## src/rtl/network_ctrl_v.sv

```systemverilog
// network_ctrl_v: operand-network controller for one vector lane cluster.
// Arbitrates the lane operand network between normal instruction issue and a
// multi-stage cross-lane reduction sequencer. The reduction steps through
// WIDTH_LANES rotate-and-combine stages and waits for each stage's writeback
// before issuing the next one.
// Network-facing outputs are registered. The two acks are decided in the same
// cycle as the request.
// Optional feature: define RED_TIMEOUT_EN to enable the writeback watchdog,
// which aborts a reduction stuck in WAIT after TIMEOUT_CYCLES.
module network_ctrl_v #(
    parameter int NUM_LANES      = 16,
    parameter int WIDTH_LANES    = $clog2(NUM_LANES),
    parameter int STARVE_MAX     = 4,
    parameter int TIMEOUT_CYCLES = 64
) (
    input  logic        clock,
    input  logic        reset,
    input  logic        I_Stall,
    input  logic        I_Issue_Req,
    input  logic [12:0] I_Issue_Sel_Path,
    input  logic [2:0]  I_Issue_Sel_Src,
    output logic        O_Issue_Ack,
    input  logic        I_Red_Req,
    input  logic [1:0]  I_Red_Src,
    output logic        O_Red_Ack,
    input  logic        I_Red_WB,
    output logic        O_Red_Busy,
    output logic        O_Red_Done,
    output logic        O_Red_Err,
    output logic [4:0]  O_Stage,
    output logic        O_Req,
    output logic [12:0] O_Sel_Path,
    output logic [2:0]  O_Sel_ALU_Src
);

    typedef enum logic [1:0] {
        ST_IDLE  = 2'd0,
        ST_ISSUE = 2'd1,
        ST_WAIT  = 2'd2,
        ST_DONE  = 2'd3
    } state_t;

    localparam int              SC_W       = $clog2(STARVE_MAX + 1);
    localparam logic [SC_W-1:0] STARVE_LIM = SC_W'(STARVE_MAX);
    localparam logic [4:0]      LAST_STAGE = 5'(WIDTH_LANES - 1);
    localparam logic [2:0]      RED_ALU    = 3'b011;

    // Reduction path: both read ports select the captured source, the
    // rotate field asks for a shift of 2^stage lanes.
    function automatic logic [12:0] red_path(input logic [1:0] src,
                                             input logic [3:0] stg);
        red_path = {1'b1, stg, 2'b00, 2'b00, src, src};
    endfunction

    state_t          state_r;
    state_t          next_state_s;
    logic [4:0]      stage_r;
    logic [4:0]      stage_next_s;
    logic [1:0]      red_src_r;
    logic [1:0]      red_src_next_s;
    logic [SC_W-1:0] starve_r;
    logic [SC_W-1:0] starve_next_s;
    logic            issue_ack_s;
    logic            red_ack_s;
    logic            timeout_s;
    logic            last_stage_s;

    logic            req_r;
    logic [12:0]     path_r;
    logic [2:0]      alu_r;
    logic            busy_r;
    logic            done_r;
    logic            req_next_s;
    logic [12:0]     path_next_s;
    logic [2:0]      alu_next_s;

    assign last_stage_s = (stage_r == LAST_STAGE);

`ifdef RED_TIMEOUT_EN
    localparam int              WD_W    = $clog2(TIMEOUT_CYCLES + 1);
    localparam logic [WD_W-1:0] WD_LAST = WD_W'(TIMEOUT_CYCLES - 1);

    logic [WD_W-1:0] wdog_r;
    logic [WD_W-1:0] wdog_next_s;
    logic            err_r;

    // Watchdog: zero outside WAIT, counts non-stalled WAIT cycles; a WB in the limit cycle wins.
    always_comb begin
        wdog_next_s = wdog_r;
        timeout_s   = 1'b0;
        if (state_r != ST_WAIT) begin
            wdog_next_s = {WD_W{1'b0}};
        end else if (!I_Stall) begin
            wdog_next_s = wdog_r + WD_W'(1);
            timeout_s   = (wdog_r == WD_LAST) && !I_Red_WB;
        end else begin
            wdog_next_s = wdog_r;
        end
    end

    // Watchdog counter and one-cycle error pulse.
    always_ff @(posedge clock) begin
        if (reset) begin
            wdog_r <= {WD_W{1'b0}};
            err_r  <= 1'b0;
        end else begin
            wdog_r <= wdog_next_s;
            err_r  <= timeout_s;
        end
    end

    assign O_Red_Err = err_r;
`else
    assign timeout_s = 1'b0;
    assign O_Red_Err = 1'b0;
`endif

    // Arbitration in IDLE: issue wins unless the pending reduction has starved STARVE_MAX times.
    always_comb begin
        issue_ack_s = 1'b0;
        red_ack_s   = 1'b0;
        if (!reset && (state_r == ST_IDLE) && !I_Stall) begin
            if (I_Issue_Req && I_Red_Req) begin
                if (starve_r == STARVE_LIM) begin
                    red_ack_s = 1'b1;
                end else begin
                    issue_ack_s = 1'b1;
                end
            end else if (I_Issue_Req) begin
                issue_ack_s = 1'b1;
            end else if (I_Red_Req) begin
                red_ack_s = 1'b1;
            end else begin
                issue_ack_s = 1'b0;
                red_ack_s   = 1'b0;
            end
        end else begin
            issue_ack_s = 1'b0;
            red_ack_s   = 1'b0;
        end
    end

    assign O_Issue_Ack = issue_ack_s;
    assign O_Red_Ack   = red_ack_s;

    // Starvation counter: counts reduction losses, clears when the reduction wins or drops its request.
    always_comb begin
        starve_next_s = starve_r;
        if (!I_Red_Req) begin
            starve_next_s = {SC_W{1'b0}};
        end else if (red_ack_s) begin
            starve_next_s = {SC_W{1'b0}};
        end else if (issue_ack_s) begin
            starve_next_s = starve_r + SC_W'(1);
        end else begin
            starve_next_s = starve_r;
        end
    end

    // State register.
    always_ff @(posedge clock) begin
        if (reset) begin
            state_r <= ST_IDLE;
        end else begin
            state_r <= next_state_s;
        end
    end

    // Next-state logic for the reduction sequencer.
    always_comb begin
        next_state_s = state_r;
        case (state_r)
            ST_IDLE: begin
                if (red_ack_s) begin
                    next_state_s = ST_ISSUE;
                end else begin
                    next_state_s = ST_IDLE;
                end
            end
            ST_ISSUE: begin
                if (I_Stall) begin
                    next_state_s = ST_ISSUE;
                end else begin
                    next_state_s = ST_WAIT;
                end
            end
            ST_WAIT: begin
                if (I_Red_WB) begin
                    if (last_stage_s) begin
                        next_state_s = ST_DONE;
                    end else begin
                        next_state_s = ST_ISSUE;
                    end
                end else if (timeout_s) begin
                    next_state_s = ST_IDLE;
                end else begin
                    next_state_s = ST_WAIT;
                end
            end
            ST_DONE: begin
                next_state_s = ST_IDLE;
            end
            default: begin
                next_state_s = ST_IDLE;
            end
        endcase
    end

    // Stage counter and captured reduction source.
    always_comb begin
        stage_next_s   = stage_r;
        red_src_next_s = red_src_r;
        case (state_r)
            ST_IDLE: begin
                if (red_ack_s) begin
                    stage_next_s   = 5'd0;
                    red_src_next_s = I_Red_Src;
                end else begin
                    stage_next_s   = stage_r;
                    red_src_next_s = red_src_r;
                end
            end
            ST_WAIT: begin
                if (I_Red_WB && !last_stage_s) begin
                    stage_next_s = stage_r + 5'd1;
                end else if (timeout_s) begin
                    stage_next_s = 5'd0;
                end else begin
                    stage_next_s = stage_r;
                end
            end
            ST_DONE: begin
                stage_next_s = 5'd0;
            end
            default: begin
                stage_next_s   = stage_r;
                red_src_next_s = red_src_r;
            end
        endcase
    end

    // Output logic: values the network will see next cycle, held on stall where required.
    always_comb begin
        req_next_s  = req_r;
        path_next_s = path_r;
        alu_next_s  = alu_r;
        case (state_r)
            ST_IDLE: begin
                if (I_Stall) begin
                    req_next_s  = req_r;
                    path_next_s = path_r;
                    alu_next_s  = alu_r;
                end else if (issue_ack_s) begin
                    req_next_s  = 1'b1;
                    path_next_s = I_Issue_Sel_Path;
                    alu_next_s  = I_Issue_Sel_Src;
                end else if (red_ack_s) begin
                    req_next_s  = 1'b1;
                    path_next_s = red_path(I_Red_Src, 4'd0);
                    alu_next_s  = RED_ALU;
                end else begin
                    req_next_s  = 1'b0;
                    path_next_s = 13'd0;
                    alu_next_s  = 3'd0;
                end
            end
            ST_ISSUE: begin
                if (I_Stall) begin
                    req_next_s  = req_r;
                    path_next_s = path_r;
                    alu_next_s  = alu_r;
                end else begin
                    req_next_s  = 1'b0;
                    path_next_s = 13'd0;
                    alu_next_s  = 3'd0;
                end
            end
            ST_WAIT: begin
                if (I_Red_WB && !last_stage_s) begin
                    req_next_s  = 1'b1;
                    path_next_s = red_path(red_src_r, stage_next_s[3:0]);
                    alu_next_s  = RED_ALU;
                end else begin
                    req_next_s  = 1'b0;
                    path_next_s = 13'd0;
                    alu_next_s  = 3'd0;
                end
            end
            ST_DONE: begin
                req_next_s  = 1'b0;
                path_next_s = 13'd0;
                alu_next_s  = 3'd0;
            end
            default: begin
                req_next_s  = 1'b0;
                path_next_s = 13'd0;
                alu_next_s  = 3'd0;
            end
        endcase
    end

    // Datapath and output registers.
    always_ff @(posedge clock) begin
        if (reset) begin
            stage_r   <= 5'd0;
            red_src_r <= 2'd0;
            starve_r  <= {SC_W{1'b0}};
            req_r     <= 1'b0;
            path_r    <= 13'd0;
            alu_r     <= 3'd0;
            busy_r    <= 1'b0;
            done_r    <= 1'b0;
        end else begin
            stage_r   <= stage_next_s;
            red_src_r <= red_src_next_s;
            starve_r  <= starve_next_s;
            req_r     <= req_next_s;
            path_r    <= path_next_s;
            alu_r     <= alu_next_s;
            busy_r    <= (next_state_s == ST_ISSUE) || (next_state_s == ST_WAIT);
            done_r    <= (next_state_s == ST_DONE);
        end
    end

    assign O_Req         = req_r;
    assign O_Sel_Path    = path_r;
    assign O_Sel_ALU_Src = alu_r;
    assign O_Red_Busy    = busy_r;
    assign O_Red_Done    = done_r;
    assign O_Stage       = stage_r;

endmodule
```

## config.mk

```make
export PLATFORM = asap7
export DESIGN_NAME = network_ctrl_v
export DESIGN_NICKNAME = d
export VERILOG_FILES = /design/src/rtl/network_ctrl_v.sv
export SDC_FILE = /design/constraint.sdc
export NUM_CORES = 1
export LEC_CHECK = 0
export BUFFER_PORTS_ARGS = -buffer_cell BUFx2_ASAP7_75t_R
export CORE_ASPECT_RATIO = 1.2
export CORE_MARGIN = 1.2
export CORE_UTILIZATION = 30
export CORNER = BC
export CTS_CLUSTER_DIAMETER = 40
export DETAILED_ROUTE_END_ITERATION = 7
export GPL_ROUTABILITY_DRIVEN = 0
export HOLD_SLACK_MARGIN = 15.0
export PLACE_DENSITY = 0.6
export SLEW_MARGIN = 15
export SYNTH_ARGS = -nofsm -noshare
export SYNTH_HDL_FRONTEND = slang
export SYNTH_SLANG_ARGS = --single-unit
```

## constraint.sdc

```tcl
# times in ps, capacitances in fF
create_clock -name clock -period 530 [get_ports clock]
set_clock_uncertainty 20 [all_clocks]
set_input_delay 26.5 -clock clock [delete_from_list [all_inputs] [get_ports clock]]
set_output_delay 26.5 -clock clock [all_outputs]
set_load 2 [all_outputs]
```

==> out/metrics.yaml <==
status: "finished, final reports clean"
required_ps: 484
grt.overflow.total: 0
worstSetupEndpointType: "output port"
hold-worst-slack_ps: 16.4
crit_type: "reg2out"
synth_fa_ha_area_share_pct: 0
ios: 51
syn_inst: 184
synth_area_leader_cell: "DFFHQNx1"
route.detailed.drc: 0
postCtsSetupBuffers: 0
min_path_type: "in2reg"
m3_usage_pct: 11.0
num_antenna_cells: 0
rows: 35
crit_fanout: 9
finalSetupViolCount: 0
dpl.cell_count: 294
drive_above_1_share_pct: 56.2
synth_top_area_share_pct: 38.5
synth_seq_area_share_pct: 38.5
layout_common_cells: "BUFx2, INVx1, DFFHQNx1"
cts_buffer_depth: 2
yosysWarnings: 1
synth-xor-area-share_pct: 3.42
via_per_inst: 5.59
crit_path_start: "state_r[1]"
crit_end: "O_Red_Ack"
p_per_area_nw_per_um2: 5710
fin_cells: 369
hold_start: "I_Stall"
h-tree-depth: 2
synthSimpleGateAreaFrac_pct: 20.2
synth_compound_area_share_pct: 26.1
die_width_um: 10.5
drtIter0Drc: 56
finalPower_uw: 193
postRouteWirelength_um: 545
busiest_layer: "M3"
r2r_slack_ps: 286
syn_area_per_cell_um2: 0.127
syn_area_um2: 23.5
wl_per_cell_um: 1.48
layout_commonest_cell: "BUFx2"
synth_comb_area_leader: "compound AO/OA/AOI/OAI gates"
vias: 2061
firstDrtPassIters: 2
numCtsBuffers: 5
slew_headroom_pct: 76.8
p_leak_uw: 0.0196
synth_cell_type_count: 31
r2r_start: "state_r[1]"
numPortBuffers: 49
cap_violations: 0
r2r-end: "O_Sel_ALU_Src[1]"
clk_pin_slew_ps: 23
setup-tns-final_ps: 0
maxSlewViolCount: 0
die_y_um: 12.1
arrival_ps: 217
finalNetCount: 322
clock_sinks: 31
finalHoldViolCount: 0
syn2layout_area_growth_pct: 44.3
initial_utilization_pct: 31.1
post-route-period-util_pct: 49.8
peakVddDrop_mv: 1.65
ys_seq_elements: 31
cts_tree: "built"
dpl.hpwl_um: 393
grt_max_degree: 22
worstMarginPinSlew_ps: 74.3
synth.area.top_cells: "DFFHQNx1, INVx1, AOI221x1"
grt_pass1_vias: 2030
die_area_um2: 127
grt_setup_unrepaired: "false"
fin_crit_ps: 264
cp-start-kind: "flip-flop"
coreArea_um2: 75.5
cts_resized: 0
worstRegToRegCells: 6
grt_pass1_wl_um: 891
fmax_mhz: 3790
clkLatencyLatePin_ps: 37
use_m4_pct: 1.46
syn_nets: 208
grtUsageTotal_pct: 5.32
root_buffer: "BUFx2"
grt_util_m2_pct: 10.5
ctsHoldBuffers: 67
antenna_left: 0
-- power by group --
| group | switching, µW | internal (µW) | leakage [µW] | total [µW] |
|---|---|---|---|---|
| logic | 17.4 | 20.5 | 0.0140 | 37.9 |
| registers | 1.57 | 91.4 | 0.00508 | 93.0 |
| clock network | 31.6 | 30.9 | 0.000582 | 62.5 |
| total | 50.6 | 143 | 0.0196 | 193 |
-- routing by layer --
layer / part of all wire (%) / wire length (µm) / vias to the layer above
M1: - / - / 854
M2: 38 / 208 / 1072
M3: 50 / 270 / 97
M4: 5.1 / 28 / 38
M5: 7.0 / 38 / 0
M6: 0 / 0 / 0
M7: 0 / 0 / -
-- how the worst min path moves through the flow --
stage,endpoint,slack (ps),cells past startpoint
6_report,state_r[1],16,5
2_1_floorplan,red_src_r[0],9,2
3_5_place_dp,red_src_r[1],23,2
3_3_place_gp,red_src_r[1],22,2
4_1_cts,state_r[1],16,5
5_1_grt,O_Sel_Path[4],16,5
-- worst max-delay path: stages, from the launching register on --
cell      delay [ps]
DFFHQNx1          62
INVx3             13
OR5x1             38
OR2x2             32
INVx2             13
BUFx2             17
-- Yosys cell counts, drive strengths merged --
cell type and count:
OR5 2, AND5 1, NAND2 10, TIELO 1, OA21 10, OR3 7
OA33 3, OR4 2, NAND3 1, AND2 15, BUF 9, INV 40
OA222 1, XNOR2 4, DFFHQN 31, OA211 2, AOI21 5, AND3 6
AO21 5, NOR2 4, XOR2 1, AOI221 7, AO22 2, AO33 1
OAI21 3, OR2 2, AO32 9
-- through the flow --
stage / util (%) / instance area (µm²) / setup slack [ps]
floorplan: - / 23.5 / 322
global placement: 37.3 / 28.2 / 282
detailed placement: 37.3 / 28.2 / 278
CTS: 44.8 / 33.9 / 268
global route: 44.8 / 33.9 / 260
finish: 44.8 / 33.9 / 266
-- state kept, by name, summed over array words and instances (netlist names) --
register       flops
O_Req              1
O_Sel_Path        13
starve_r           3
O_Red_Busy         1
O_Red_Done         1
O_Stage            5
red_src_r          2
O_Sel_ALU_Src      3
state_r            2
-- cell type report --
cell class	instances	area [µm²]
fillers	395	41.7
multi-input cells	103	11.7
flip-flops and latches	31	9.04
repair buffers	116	8.46
well taps	70	2.04
inverters	40	1.82
clock buffers	7	0.714
clock inverters	1	0.0729
tie cells	1	0.0437
-- cell families (layout without fill, tap and decap cells) --
logic type,after synthesis,in the layout
other cells,1,1
buf+inv,49,164
compound gates,48,48
simple gates,50,50
flops,31,31
xor+xnor,5,5
Note: power is estimated with default switching activity, not from simulation.
